[config.mk]
export PLATFORM = ihp-sg13g2
export DESIGN_NAME = fetch_pc_seq
export DESIGN_NICKNAME = d
export VERILOG_FILES = /design/src/rtl/fetch_pc_seq_pkg.sv /design/src/rtl/fetch_pc_incr.sv /design/src/rtl/fetch_pc_seq.sv
export SDC_FILE = /design/constraint.sdc
export NUM_CORES = 1
export LEC_CHECK = 0
export BUFFER_PORTS_ARGS = -buffer_cell sg13g2_buf_2
export CELL_PAD_IN_SITES_DETAIL_PLACEMENT = 0
export CELL_PAD_IN_SITES_GLOBAL_PLACEMENT = 1
export CORE_AREA = 18 18 256 259
export DETAILED_ROUTE_END_ITERATION = 8
export DIE_AREA = 0 0 274 277
export HOLD_SLACK_MARGIN = 0.15
export MAX_ROUTING_LAYER = Metal4
export PLACE_DENSITY_LB_ADDON = 0.1
export SETUP_SLACK_MARGIN = 0.1
export SYNTH_ARGS = -nofsm -noshare
export SYNTH_HDL_FRONTEND = slang
export SYNTH_SLANG_ARGS = --single-unit
[constraint.sdc]
create_clock -name clock -period 1.9 [get_ports clock]
set_input_delay 0.38 -clock clock [delete_from_list [all_inputs] [get_ports clock]]
set_output_delay 0.38 -clock clock [all_outputs]
set_load 0.03 [all_outputs]
[src/rtl/fetch_pc_seq_pkg.sv]
// Shared definitions for the fetch PC sequencer: state encodings and reset PC.
package fetch_pc_seq_pkg;

  typedef enum logic [1:0] {
    RUN    = 2'd0,
    SHADOW = 2'd1,
    PEND   = 2'd2
  } fetchState_e;

  localparam logic [47:0] UV48_00        = 48'h0000_0000_0000;
  localparam logic [47:0] RST_PC_DEFAULT = UV48_00;

endpackage

[src/rtl/fetch_pc_incr.sv]
// Sequential PC adder: pc + bundle length in bytes.
// Bundle lengths outside 1..4 words are treated as a single 16-bit word.
module fetch_pc_incr #(
  parameter int PC_W = 48
) (
  input  logic [PC_W-1:0] pc,
  input  logic [2:0]      stepW,
  output logic [PC_W-1:0] pcNext
);

  logic [2:0]      stepSan;
  logic [PC_W-1:0] stepB;

  // Sanitise the word count, convert to bytes, add modulo 2^PC_W.
  always_comb begin
    stepSan = ((stepW >= 3'd1) && (stepW <= 3'd4)) ? stepW : 3'd1;
    stepB   = {{(PC_W-4){1'b0}}, stepSan, 1'b0};
    pcNext  = pc + stepB;
  end

endmodule

[src/rtl/fetch_pc_seq.sv]
// Fetch PC sequencer: owns the IF fetch PC and the PC pair of the ID1 slot.
// Steps by bundle length, redirects on EX mispredicts and (optionally) on
// early pre-branches from the ID1 pre-branch decoder.
// Build option: FETCHPC_PREBRA_EN enables early pre-branch redirects; when
// undefined, idPreIsBra/idPreBraPc are ignored and only EX redirects exist.
module fetch_pc_seq
  import fetch_pc_seq_pkg::*;
#(
  parameter int              PC_W   = 48,
  parameter logic [PC_W-1:0] RST_PC = PC_W'(RST_PC_DEFAULT)
) (
  input  logic            clock,
  input  logic            reset,
  input  logic            ifHold,
  input  logic [2:0]      ifStepW,
  input  logic            idPreIsBra,
  input  logic [PC_W-1:0] idPreBraPc,
  input  logic            exBraValid,
  input  logic [PC_W-1:0] exBraPc,
  output logic [PC_W-1:0] ifPc,
  output logic [PC_W-1:0] idBasePc,
  output logic [PC_W-1:0] idBraPc,
  output logic            ifFlush,
  output logic            idFlush
);

  fetchState_e     state, stateNext;
  logic [PC_W-1:0] pendPc, pendPcNext;
  logic [PC_W-1:0] ifPcNext;
  logic [PC_W-1:0] seqPc;
  logic [PC_W-1:0] redirPc;
  logic            preTake;
  logic            redirect;
  logic            idUpd;
  logic            ifFlushRaw;

  // Single adder feeds both the next fetch PC and the ID1 fall-through PC.
  fetch_pc_incr #(.PC_W(PC_W)) uIncr (
    .pc     (ifPc),
    .stepW  (ifStepW),
    .pcNext (seqPc)
  );

`ifdef FETCHPC_PREBRA_EN
  // Pre-branch is honoured only in RUN; EX overrides it in the target mux.
  assign preTake = idPreIsBra && (state == RUN);
`else
  logic unusedPre;
  assign unusedPre = ^{idPreIsBra, idPreBraPc};
  assign preTake   = 1'b0;
`endif

  assign redirect = exBraValid || preTake;
  assign redirPc  = exBraValid ? exBraPc : idPreBraPc;

  // Next-state, next-PC and ID1 update enable.
  always_comb begin
    stateNext  = state;
    ifPcNext   = ifPc;
    pendPcNext = pendPc;
    idUpd      = 1'b0;
    ifFlushRaw = 1'b0;
    case (state)
      RUN, SHADOW: begin
        if (redirect) begin
          ifFlushRaw = 1'b1;
          if (ifHold) begin
            pendPcNext = redirPc;
            stateNext  = PEND;
          end else begin
            ifPcNext  = redirPc;
            stateNext = SHADOW;
          end
        end else if (!ifHold) begin
          ifPcNext  = seqPc;
          idUpd     = 1'b1;
          stateNext = RUN;
        end
      end
      PEND: begin
        // The bundle sitting at ifPc is stale for as long as a target waits.
        ifFlushRaw = 1'b1;
        if (exBraValid) begin
          if (ifHold) begin
            pendPcNext = exBraPc;
          end else begin
            ifPcNext  = exBraPc;
            stateNext = SHADOW;
          end
        end else if (!ifHold) begin
          ifPcNext  = pendPc;
          stateNext = SHADOW;
        end
      end
      default: stateNext = RUN;
    endcase
  end

  // Kill strobes are forced low while reset is asserted.
  assign ifFlush = reset & ifFlushRaw;
  assign idFlush = reset & exBraValid;

  // State, fetch PC, pending target and ID1 PC pair registers.
  always_ff @(posedge clock or negedge reset) begin
    if (!reset) begin
      state    <= RUN;
      ifPc     <= RST_PC;
      pendPc   <= '0;
      idBasePc <= '0;
      idBraPc  <= '0;
    end else begin
      state  <= stateNext;
      ifPc   <= ifPcNext;
      pendPc <= pendPcNext;
      if (idUpd) begin
        idBasePc <= ifPc;
        idBraPc  <= seqPc;
      end
    end
  end

endmodule
After elaboration in Yosys (flattened, before gate mapping). Index checks and enable logic that the tools add are counted.

Equality and inequality tests: 7. Order comparisons: 2. Bitwise operators: 2. Div/mod/pow operators: 0. Reduce and logical (&&, ||, !) cells: 8. Add/sub/neg operators: 1. Shifts and indexed selects: 0. Mux-type cells: 20. $mul: 0.

Operators with widths (number): $mux 48 (8); $pmux 48 s2 (1); $add 48x4->48 (1); $mux 2 (4); $ne 3x3->1 const B (2); $reduce_and 3->1 (2); $mux 1 (4); $ne 2x1->1 const B (2); $pmux 2 s2 (1); $ge 3x1->1 const B (1); $le 3x3->1 const B (1); $mux 3 (1); $reduce_or 3->1 (1); $and 1x1->1 (2); $eq 2x1->1 const B (1); $eq 2x2->1 const B (1); $logic_not 2->1 (1); $ne 2x2->1 const B (1); $pmux 1 s2 (1); $reduce_and 2->1 (1); $reduce_bool 2->1 (1); $reduce_or 2->1 (1); $logic_and 1x1->1 (1).

Memories: 0. Word-level logic and storage cells: 45. RAM bits: 0. Bits in read-only memories: 0. Bits of input ports: 104. Latch bits: 0. Output and inout bits: 146. Register bits: 194.

Longest topological paths before layout. Gate-level depths: netlist of run 1.

Word-level depth: 7. Mapped depth: 9. Gate-level depth less buffers: 5.

Modules after synthesis. Synthesis of run 1 repeated with hierarchy kept, for this count alone.

Cell total of the unflattened synthesis: 726. Area, all modules: 17258.6 µm².

By module, submodules not included: fetch_pc_seq (times used 1, area each 15605.7 µm², cells an instance 582, sequential area each 9503.8 µm²); fetch_pc_incr (times used 1, area each 1652.9 µm², cells an instance 144, sequential area each 0.0 µm²).

Worst setup path before layout of run 1. No wires, ideal clock.

Kind: register to register. Start: register ifPc[14]. End: register ifPc[47]. Period minus slack after synthesis: 1.425 ns. Library setup time: 0.132 ns. Path buffers: 3. Data required time: 1.768 ns. Cell stages (with the launch flop): 9. Path slack: 0.475 ns. Arrival: 1.293 ns. Path through: dfrbpq_1 -> buf_8 -> and4_2 -> nand4_1 -> buf_4 -> buf_16 -> or4_1 -> o21ai_1 -> nand4_1.

Longest elaborated chain between the ends: 4.

RTL lines: start, declared (RTL line fetch_pc_seq.sv:20) `output logic [PC_W-1:0] ifPc,`; start signal, assigned (RTL line fetch_pc_seq.sv:113) `ifPc <= ifPcNext;`; $add 48x4->48 (RTL line fetch_pc_incr.sv:18) `pcNext = pc + stepB;`; $mux 48 (RTL line fetch_pc_seq.sv:74) `end else if (!ifHold) begin`; $mux 48 (RTL line fetch_pc_seq.sv:65) `if (redirect) begin`; $pmux 48 s2 (RTL line fetch_pc_seq.sv:63) `case (state)`.

Every way passes these cells. The select of a mux whose other input is x is not followed. A chain may end at the register's enable or synchronous reset.

Worst setup path after layout of run 1.
Start: register state[1]. End: output ifFlush.

Longest elaborated chain between the ends: 4. Elaborated cells between the ends (all ways): 6. Those cells by class: eq/ne (2); mux (1); bitwise (1); reduce/logical (2).

RTL lines: start, declared (RTL line fetch_pc_seq.sv:27) `fetchState_e state, stateNext;`; start signal, assigned (RTL line fetch_pc_seq.sv:112) `state <= stateNext;`; $eq 2x1->1 / $logic_not 2->1 (equally long branches) (RTL line fetch_pc_seq.sv:63); $reduce_or 2->1 (RTL line fetch_pc_seq.sv:63); $pmux 1 s2 (*) (RTL line fetch_pc_seq.sv:63); $and 1x1->1 (*) (RTL line fetch_pc_seq.sv:100) `assign ifFlush = reset & ifFlushRaw;`; end, declared (RTL line fetch_pc_seq.sv:23) `output logic ifFlush,`.

Mark *: on every way between the ends. The rest lies on a longest branch, timed or not.

==> results of run 1 <==
[timing repair]
action	4_1_cts	5_1_grt
endpoints found under the setup margin	0	0
endpoints found under the hold margin	0	1
resized for setup	0	0
hold buffers	0	1
[cells in the mapped netlist (3+ instances only)]
library cell,number,area [um^2]
a21o_1,18,228.6
a21oi_1,21,190.5
a221oi_1,7,101.6
a22oi_1,49,531.6
and2_1,20,181.4
and3_1,7,88.91
and4_1,9,130.6
buf_1,53,384.7
buf_2,38,344.7
buf_4,12,174.2
buf_8,27,636.9
dfrbpq_1,193,9455
inv_1,31,168.7
mux2_1,111,2014
nand2_1,121,878.2
nand2b_1,30,272.2
nand3_1,62,562.5
nand3b_1,28,355.6
nand4_1,34,370.1
nor2_1,22,159.7
nor2b_1,8,72.58
nor3_1,17,154.2
nor4_1,13,141.5
nor4_2,15,326.6
o21ai_1,80,725.8
or2_1,5,45.36
or3_1,14,177.8
or4_1,12,174.2
xnor2_1,21,304.8
xor2_1,3,43.55
[cell families (layout without fill, tap and decap cells)]
| group | after synthesis | count (layout) | synth area share [%] |
|---|---|---|---|
| AOI/OAI and AO/OA | 175 | 175 | 9.082 |
| xor gates and xnor gates | 24 | 24 | 1.779 |
| buffers and inverters | 162 | 474 | 8.962 |
| DFF | 193 | 193 | 48.29 |
| muxes | 113 | 113 | 10.49 |
| and+or+nand+nor | 424 | 424 | 21.39 |
[final timing paths]
path	from	end	slack, ns	cells after the start
worst max register to register	ifPc[6]	idBraPc[12]	0.33	7
worst max-delay path	state[1]	ifFlush	0.28	4
worst min register to register	idBraPc[29]	idBraPc[29]	0.28	2
max in group asynchronous	reset	idBasePc[19]	0.93	4
min in group asynchronous	reset	pendPc[27]	0.41	2
worst min-delay path	exBraPc[5]	pendPc[5]	0.20	2
[per-stage QoR]
stage / hold slack (ns) / setup slack (ns)
floorplan: 0.2986 / 0.4746
global placement: 0.2738 / 0.2293
detailed placement: 0.2761 / 0.2204
CTS: 0.1650 / 0.2604
global route: 0.1540 / 0.1358
finish: 0.2002 / 0.2771
[metal layers]
metal   up-vias  part of all wire, %
Metal4        0                 0.83
Metal1     4635                    -
Metal3       77                   49
Metal5        -                    0
Metal2     4383                   50
[flip-flops by register name, indices dropped and copies added, names as in the netlist]
register	count
idBraPc	47
ifPc	48
idBasePc	48
state	2
pendPc	48
[worst max-delay path, stage by stage (launching register included)]
cell      delay [ns]
dfrbpq_1        0.27
nor2b_2         0.22
or2_1           0.15
and2_1          0.10
buf_2           0.11
[cells in the final DEF (no fill, tap or decap), types with 16 or more instances in the layout]
cell,instances
nor2_1,22
nand3_1,62
buf_16,16
a21oi_1,21
nor3_1,17
o21ai_1,80
nand2_1,121
mux2_1,111
nand3b_1,28
a22oi_1,49
xnor2_1,21
dfrbpq_1,193
a21o_1,18
nand2b_1,30
inv_1,32
buf_1,144
buf_2,229
buf_8,44
nand4_1,34
and2_1,20
[cell type report]
type | count | share of cell area, %
Sequential cell | 193 | 41.08
Multi-Input combinational cell | 736 | 36.36
Inverter | 31 | 0.7331
Clock buffer | 49 | 6.535
Clock inverter | 1 | 0.02365
Timing Repair Buffer | 393 | 15.27
[power by group]
part	total (mW)	switching, mW	internal [mW]
Sequential	7.33	0.469	6.86
Clock	3.86	1.35	2.50
Combinational	3.38	2.09	1.29
==> results by group, run 1 <==
STA
  • Final period utilization: between 80% and 90%
  • Max Slew Vio Count: 0
  • TNS Setup: 0 ns
  • Achievable frequency: 616.2 MHz
  • Actual slew at the worst max-slew pin: 0.3103 ns
  • Worst clock skew: 0.006621 ns
  • Worst slew margin: 87.62%
  • Tmin final: 1.623 ns
  • Final Hold Fails: 0
  • RSZ-0062 raised after global routing: no
  • Max-fanout violation count: 1
  • Final setup vio count: 0

Setup path
  • Critical Path AT: 1.24 ns
  • Critical Path End Type: output port
  • Nature of the critical path startpoint: flip-flop
  • CP Max Fanout: 8
  • CP required: 1.52 ns
  • Critical setup path kind: flip-flop to output port

Global route
  • Global routing usage on Metal3: 15.59%
  • GR Layer Usage Metal4: 0.1136%
  • Largest net degree at the start of global routing: 17
  • Antenna violations before repair: 0
  • Gr usage total: between 10% and 20%
  • Global Route Metal2 Usage: 19.84%
  • Total gr overflow: 0
  • Vias in the first global route: between 10000 and 15000
  • First-pass GRT wire length: 76420 um
  • Most used routing layer: Metal2

Place
  • Final Wtd Congestion: 0.6244
  • Placed cell area: approximately 0.021 mm^2
  • Placed cells: 1352
  • IO buf count: 200
  • Detail Placement HPWL: 39470 um

Route
  • Wl on Metal2: 25560 um
  • Routed wire per std cell: between 30 and 40 um
  • Antenna viol nets, final: 0
  • Initial drt markers: 344
  • Total number of vias: 9095
  • Pre-antenna DRT Iters: 5
  • WL final: 51170 um
  • Via density per instance: 6.483
  • Metal4 wire length: 425 um
  • DRC: 0
  • Metal3 wire length: 25180 um

Yosys
  • Synth warn: 1
  • Count of unique library cells instantiated by Yosys: 38
  • Syn avg cell area: 17.95 um^2
  • Synth Instances: 1091
  • FF+latch count, synth: 193
  • Most used DFF post-synth: dfrbpq_1
  • Post-synthesis sequential area ratio: about half
  • Synthesized Nets: 1195
  • Mapped Area: a little under 0.02 mm^2

CTS
  • Reg clk slew, reported paths: 0.03 ns
  • CTS root buf: buf_8
  • Clock tree buffer depth: 3
  • CTS H-tree lvls: 5
  • Worst skew pair latency: around 0.38 ns
  • TritonCTS clock tree: done
  • CTS Sinks: between 150 and 200
  • Setup bufs post-CTS: 0
  • Num CTS Buffers: 49

Floorplanning
  • Num rows: 63
  • Die Area: 0.07590 mm^2
  • Die Y-Extent: 277 um
  • IO Count: 250
  • Core area: 0.05658 mm^2
  • Tap Cells: 0
  • Chip Width: 274 um
  • Initial core utilization: about 35%

Layout
  • Area delta synth->final: 17.56%
  • N_diodes: 0
  • Filler Cell Count: 3581
  • Multi-input gate area: 0.008370 mm^2
  • Design area: 0.02302 mm^2
  • Final layout net count: 1508
  • Seq. cell area: roughly 0.0095 mm^2
  • Layout Cells excl Fill: 1403
  • Layout Utilization: 40.68%
  • Share of cells above drive strength 1: between 20% and 30%

Pwr
  • Pwr/cell area: 632.8 mW/mm^2
  • Final Total Pwr: 14.57 mW
  • Leakage: 2222 nW
  • Peak VDD IR: 9012 uV

Run status
  • Failing checks: fanout limit
  • Status: finished with violations

Hold path
  • HP Class: input pin to flip-flop

Flow run
  • Number of max-cap violations: 0
(Power assumes the default switching activity.)
==> run 2: changes to the inputs <==
--- a/config.mk
+++ b/config.mk
@@ -5,12 +5,13 @@
 export SDC_FILE = /design/constraint.sdc
 export NUM_CORES = 1
 export LEC_CHECK = 0
+export ABC_AREA = 1
 export BUFFER_PORTS_ARGS = -buffer_cell sg13g2_buf_2
 export CELL_PAD_IN_SITES_DETAIL_PLACEMENT = 0
 export CELL_PAD_IN_SITES_GLOBAL_PLACEMENT = 1
-export CORE_AREA = 18 18 256 259
+export CORE_AREA = 18 18 237 240
 export DETAILED_ROUTE_END_ITERATION = 8
-export DIE_AREA = 0 0 274 277
+export DIE_AREA = 0 0 255 258
 export HOLD_SLACK_MARGIN = 0.15
 export MAX_ROUTING_LAYER = Metal4
 export PLACE_DENSITY_LB_ADDON = 0.1
==> constraint.sdc (replaced) <==
create_clock -name clock -period 1.47 [get_ports clock]
set_input_delay 0.294 -clock clock [delete_from_list [all_inputs] [get_ports clock]]
set_output_delay 0.294 -clock clock [all_outputs]
set_load 0.03 [all_outputs]
==> run 2 against run 1 <==
- sequential share of layout area rose by 0.10 points
- total power up 28%
- sequential power rose by 27%
- combinational power rose by 32%
- synthesized cell count down 9.9%
- critical path type is now flip-flop to flip-flop
- die area is 13% lower
- setup slack got worse by 1.9 ns
- flip-flop and latch count is the same
- synthesized area is 16% lower
- non-clock buffer count rose by 142
- clock power is 27% higher
- core utilization up 7.3 points
- the run ends with fanout limit, setup timing unresolved
==> results by group, run 2 <==
STA
  • Final setup vio count: 82
  • Tmin final: 3.132 ns
  • Actual slew at the worst max-slew pin: 0.2421 ns
  • Worst clock skew: between 0.005 and 0.006 ns
  • Final setup margin: -1.662 ns
  • Final period utilization: 213.1%
  • Hold WS: just under 0.2 ns
  • Worst slew margin: 90.34%
  • TNS Setup: -80.35 ns
  • Max Slew Vio Count: 0
  • Achievable frequency: ~320 MHz
  • Final Hold Fails: 0
  • RSZ-0062 raised after global routing: yes
  • Max-fanout violation count: 1

Place
  • Final Wtd Congestion: 0.6499
  • Detail Placement HPWL: 32800 um
  • IO buf count: 200
  • Placed cells: roughly 1300

Floorplanning
  • Tap Cells: 0
  • Die Area: 0.06579 mm^2
  • IO Count: 250
  • Core area: 0.04788 mm^2
  • Num rows: just under 60
  • Die Y-Extent: 258 um
  • Chip Width: approximately 260 um
  • Initial core utilization: 34.54%

Hold path
  • HP Class: input pin to async pin

Global route
  • Largest net degree at the start of global routing: 17
  • First-pass GRT wire length: 64610 um
  • Gr usage total: 11.82%
  • Antenna violations before repair: 0
  • Total gr overflow: 0
  • Vias in the first global route: 9193

Yosys
  • Syn avg cell area: between 15 and 20 um^2
  • Area leader, netlist: dfrbpq_1
  • Commonest cells post-synth: dfrbpq_1 (193), inv_1 (117), nand2_1 (117), o21ai_1 (105), nor2_1 (102)
  • Cell with the most instances after synthesis: dfrbpq_1
  • FF+latch count, synth: a little under 200
  • Synthesized Nets: 1087
  • Post-synthesis sequential area ratio: roughly 57%
  • Most used DFF post-synth: dfrbpq_1
  • Mapped Area: 0.01654 mm^2
  • Count of unique library cells instantiated by Yosys: 24
  • Synth warn: 1
  • Leading post-synthesis cells by cell area: dfrbpq_1 (57%), a22oi_1 (5.8%), o21ai_1 (5.8%)
  • Synth Instances: 983
  • Post-synth top area share: 57.19%

Pwr
  • Reg power frac: 49.8%
  • Psw: just under 5 mW
  • Peak VDD IR: between 9000 and 10000 uV
  • Leakage: 1708 nW
  • Combinational Power Share: between 20% and 30%
  • Clock share of power: approximately a quarter
  • Internal: 13.73 mW
  • Pwr/cell area: 811.1 mW/mm^2
  • Switching Share: between 20% and 30%
  • Final Total Pwr: 18.63 mW

Run status
  • Failing checks: fanout limit, setup timing
  • Status: finished with violations

Layout
  • Final layout net count: approximately 1600
  • Most common cell after layout, fill and taps aside: buf_2
  • Layout Cells excl Fill: 1507
  • Commonest cells after routing, fill and taps aside: buf_2 (273), dfrbpq_1 (192), buf_1 (187), inv_1 (114), nand2_1 (106)
  • Share of cells above drive strength 1: roughly a quarter
  • N_diodes: 0
  • Area delta synth->final: 38.87%
  • Top Registers: idBasePc (48), ifPc (48), pendPc (48)

Route
  • Pre-antenna DRT Iters: 4
  • Total number of vias: about 8500
  • Wl on Metal2: 21120 um
  • Via density per instance: roughly 5.6
  • Metal4 wire length: about 770 um
  • Routed wire per std cell: 28.23 um
  • DR top layer: Metal4
  • Metal3 wire length: 20660 um
  • Antenna viol nets, final: 0
  • DRC: 0
  • WL final: 42550 um
  • Initial drt markers: 357

Setup path
  • CP max stage delay: 0.19 ns
  • Critical setup path kind: flip-flop to flip-flop
  • Nature of the critical path startpoint: flip-flop
  • Critical Path End Type: flip-flop
  • CP Max Fanout: 2
  • Most used cell, CP: buf_1
  • CP required: 1.72 ns
  • Critical Path AT: between 3 and 4 ns
  • Critical-path top delay cell: dfrbpq_2

CTS
  • CTS H-tree lvls: 5
  • Num CTS Buffers: 49
  • Worst skew pair latency: 0.37 ns
  • CTS Sinks: just under 200
  • TritonCTS clock tree: done
  • CTS root buf: buf_8
  • Clock tree buffer depth: 3
  • Reg clk slew, reported paths: roughly 0.030 ns

Flow run
  • Number of max-cap violations: 0
-- run 2: what timing repair did --
item / 4_1_cts / 5_1_grt
gates resized for setup: 28 / 63
setup buffers: 49 / 28
endpoints found under the setup margin: 79 / 88
pin swaps: 11 / 27
endpoints found under the hold margin: 49 / 0
hold buffers: 49 / 0
-- run 2: worst paths after layout --
path / from / end / slack [ns] / cells after the start
worst max-delay path: ifPc[2] / ifPc[2] / -1.66 / 40
worst min-delay path: reset / ifPc[2] / 0.19 / 1
worst max register to register: ifPc[2] / ifPc[2] / -1.66 / 40
worst min register to register: idBasePc[14] / idBasePc[14] / 0.28 / 2
max in group asynchronous: reset / idBraPc[4] / 0.69 / 4
min in group clock: ifHold / ifPc[0] / 0.27 / 4
-- run 2: worst max-delay path, delay by kind of cell (launching register included) --
kind	cells	cell delay, ns
DFF	1	0.19
AOI/OAI and AO/OA	2	0.15
xor gates and xnor gates	1	0.10
buffers and inverters	34	2.32
and+or+nand+nor	3	0.25
-- run 2: kinds of logic (layout without fill, tap and decap cells) --
logic type	Yosys count	after routing	synth area share, %
AOI/OAI and AO/OA	257	257	15.11
buffers and inverters	180	704	6.727
xor gates and xnor gates	31	31	2.722
DFF	193	193	57.19
and+or+nand+nor	275	275	13.09
muxes	47	47	5.158
-- run 2: layout make-up --
class	count	area, um^2
clock buffers	49	1504
multi-input cells	610	6125
repair buffers	535	5173
flip-flops and latches	193	9457
clock inverters	1	5.443
inverters	119	700.4
fillers	2882	24920
-- run 2: through the flow --
stage | setup slack, ns | utilization, % | cell area [um^2]
finish | -1.662 | 47.96 | 22960
global route | -1.853 | 47.96 | 22960
CTS | -1.322 | 46.97 | 22490
detailed placement | -1.653 | 41.14 | 19700
global placement | -1.588 | 41.14 | 19700
floorplan | -1.414 | - | 16580
-- run 2: power groups by stage --
stage	Clock, mW	Sequential, mW	Combinational (mW)
4_1_cts	4.97	9.30	4.43
3_5_place_dp	0	9.34	4.26
5_1_grt	5.19	9.40	4.89
3_3_place_gp	0	9.35	4.24
2_1_floorplan	0	10.3	1.37
6_report	4.89	9.28	4.46
-- run 2: per-layer routing --
metal / track usage, % / vias to the layer above
Metal5: - / -
Metal4: 0.1002 / 0
Metal3: 14.82 / 101
Metal2: 19.66 / 3873
Metal1: - / 4490
==> run 3: changes to the inputs <==
--- a/config.mk
+++ b/config.mk
@@ -6,16 +6,17 @@
 export NUM_CORES = 1
 export LEC_CHECK = 0
 export ABC_AREA = 1
-export BUFFER_PORTS_ARGS = -buffer_cell sg13g2_buf_2
+export BUFFER_PORTS_ARGS = -buffer_cell sg13g2_buf_4
 export CELL_PAD_IN_SITES_DETAIL_PLACEMENT = 0
 export CELL_PAD_IN_SITES_GLOBAL_PLACEMENT = 1
-export CORE_AREA = 18 18 237 240
+export CORE_AREA = 18 18 228 231
 export DETAILED_ROUTE_END_ITERATION = 8
-export DIE_AREA = 0 0 255 258
+export DIE_AREA = 0 0 246 249
 export HOLD_SLACK_MARGIN = 0.15
 export MAX_ROUTING_LAYER = Metal4
 export PLACE_DENSITY_LB_ADDON = 0.1
 export SETUP_SLACK_MARGIN = 0.1
+export SLEW_MARGIN = 10
 export SYNTH_ARGS = -nofsm -noshare
 export SYNTH_HDL_FRONTEND = slang
 export SYNTH_SLANG_ARGS = --single-unit
==> run 3 against run 2 <==
- the flow still finishes with violations (fanout limit, setup timing)
- cell area up 4.4%
- routed wire length down 4.2%
- total power up 2.5%
==> results by group, run 3 (same netlist as run 2, synthesis figures left out) <==
Run status
  • Status: finished with violations
  • Failing checks: fanout limit, setup timing

STA
  • Hold WS: 0.2665 ns
  • Achievable frequency: between 300 and 400 MHz
  • Actual slew at the worst max-slew pin: 0.2470 ns
  • RSZ-0062 raised after global routing: yes
  • Worst slew margin: 90.15%
  • Final setup vio count: 80
  • Max Slew Vio Count: 0
  • Tmin final: 2.999 ns
  • Worst clock skew: 0.007488 ns
  • Max-fanout violation count: 1
  • Final period utilization: 204.0%
  • Final Hold Fails: 0
  • Final setup margin: -1.529 ns

Setup path
  • Critical setup path kind: flip-flop to flip-flop
  • Nature of the critical path startpoint: flip-flop
  • Critical Path End Type: flip-flop
  • CP max stage delay: about 0.19 ns
  • Reg-to-reg slack, setup: -1.53 ns
  • Critical-path top delay cell: dfrbpq_2
  • Worst reg2reg endpoint: ifPc[10]
  • Most used cell, CP: buf_1
  • Worst setup path endpoint: ifPc[10]
  • Worst r2r src: ifPc[2]
  • CP required: 1.71 ns
  • CP Max Fanout: 2
  • Worst R2R Path Depth: 35
  • Critical Path AT: between 3 and 4 ns
  • Critical Path Source: ifPc[2]

Layout
  • N_diodes: 0
  • Share of cells above drive strength 1: 25.23%
  • Commonest cells after routing, fill and taps aside: buf_4 (212), buf_1 (207), dfrbpq_1 (191), inv_1 (114), nand2_1 (106)
  • Filler Cell Count: ~2500
  • Final layout net count: 1607
  • Area delta synth->final: 44.94%
  • Layout Utilization: around 54%
  • Multi-input gate area: 0.006125 mm^2
  • Design area: 0.02397 mm^2
  • Seq. cell area: 0.009458 mm^2
  • Top Registers: idBasePc (48), ifPc (48), pendPc (48)
  • Most common cell after layout, fill and taps aside: buf_4

Pwr
  • Pwr/cell area: 796.5 mW/mm^2
  • Final Total Pwr: 19.09 mW
  • Leakage: 1462 nW
  • Peak VDD IR: around 20000 uV

Hold path
  • HP Class: input pin to flip-flop

Floorplanning
  • Chip Width: roughly 250 um
  • Core area: approximately 0.044 mm^2
  • Num rows: 56
  • IO Count: 250
  • Die Area: 0.06125 mm^2
  • Die Y-Extent: 249 um
  • Initial core utilization: 37.24%
  • Tap Cells: 0

Global route
  • Largest net degree at the start of global routing: 17
  • First-pass GRT wire length: 62580 um
  • Antenna violations before repair: 0
  • Gr usage total: 12.24%
  • Total gr overflow: 0
  • Vias in the first global route: 9093

Flow run
  • Number of max-cap violations: 0

Route
  • Total number of vias: 8269
  • Initial drt markers: roughly 350
  • Pre-antenna DRT Iters: 4
  • WL final: 40750 um
  • DRC: 0
  • Via density per instance: 5.505
  • Routed wire per std cell: 27.13 um
  • Antenna viol nets, final: 0

Place
  • Final Wtd Congestion: 0.6655
  • IO buf count: 200
  • Placed cell area: 0.02093 mm^2
  • Detail Placement HPWL: about 32000 um

CTS
  • TritonCTS clock tree: done
  • CTS H-tree lvls: 5
  • CTS root buf: buf_8
  • Clock tree buffer depth: 3
  • Worst skew pair latency: between 0.3 and 0.4 ns
  • CTS Sinks: slightly below 200
  • Num CTS Buffers: 49
  • Reg clk slew, reported paths: 0.03 ns
==> run 3: cell count changes in the layout (fill, tap and decap cells not counted), sizes merged <==
| cell | before | now |
|---|---|---|
| buf | 535 | 530 |
==> run 3: how the worst min path moves through the flow <==
stage               startpoint   endpoint  slack (ns)  cells past startpoint
floorplan            pendPc[0]  pendPc[0]        0.27                      2
global placement     pendPc[0]  pendPc[0]        0.28                      2
detailed placement   pendPc[0]  pendPc[0]        0.28                      2
CTS                 exBraValid    ifPc[0]        0.27                      5
global route        exBraValid   state[0]        0.27                      5
finish              exBraValid   state[1]        0.27                      4
==> run 3: layout make-up <==
class / count / area share, %
Clock buffer: 49 / 6.276
Clock inverter: 1 / 0.02271
Inverter: 119 / 2.892
Multi-Input combinational cell: 610 / 25.56
Sequential cell: 193 / 39.46
Timing Repair Buffer: 530 / 25.79
==> run 3: repair_timing <==
action / 4_1_cts / 5_1_grt
setup endpoints to repair: 79 / 84
hold buffers: 49 / 0
endpoints found under the hold margin: 49 / 0
pin swaps: 9 / 27
gates resized for setup: 28 / 52
setup buffers: 39 / 17
==> run 3: routing by layer <==
| metal | up-vias | global-route usage [%] | wire length, um |
|---|---|---|---|
| Metal1 | 4496 | - | - |
| Metal2 | 3683 | 20.55 | 20910 |
| Metal5 | - | - | 0 |
| Metal3 | 90 | 15.11 | 19180 |
| Metal4 | 0 | 0.1868 | 661 |
==> run 3: stage by stage <==
stage / std cells / setup WS (ns) / TNS [ns]
after floorplan: 983 / -1.414 / -67.16
after global placement: 1345 / -1.581 / -82.13
after detailed placement: 1347 / -1.626 / -85.82
after CTS: 1485 / -1.370 / -75.44
after global routing: 1502 / -1.742 / -104.19
final: 1502 / -1.529 / -84.22
==> run 3: report_power, final <==
group | internal, mW | switching, mW | total [mW]
clock | 3.23 | 1.63 | 4.87
combinational | 2.17 | 2.73 | 4.91
sequential | 8.79 | 0.527 | 9.32
total | 14.2 | 4.89 | 19.1
==> run 3: worst max-delay path: cells and delay by family (launching register included) <==
kind,cells,cell delay [ns]
and+or+nand+nor,8,0.72
AOI/OAI and AO/OA,1,0.07
DFF,1,0.19
xor gates and xnor gates,2,0.21
buffers and inverters,24,1.68
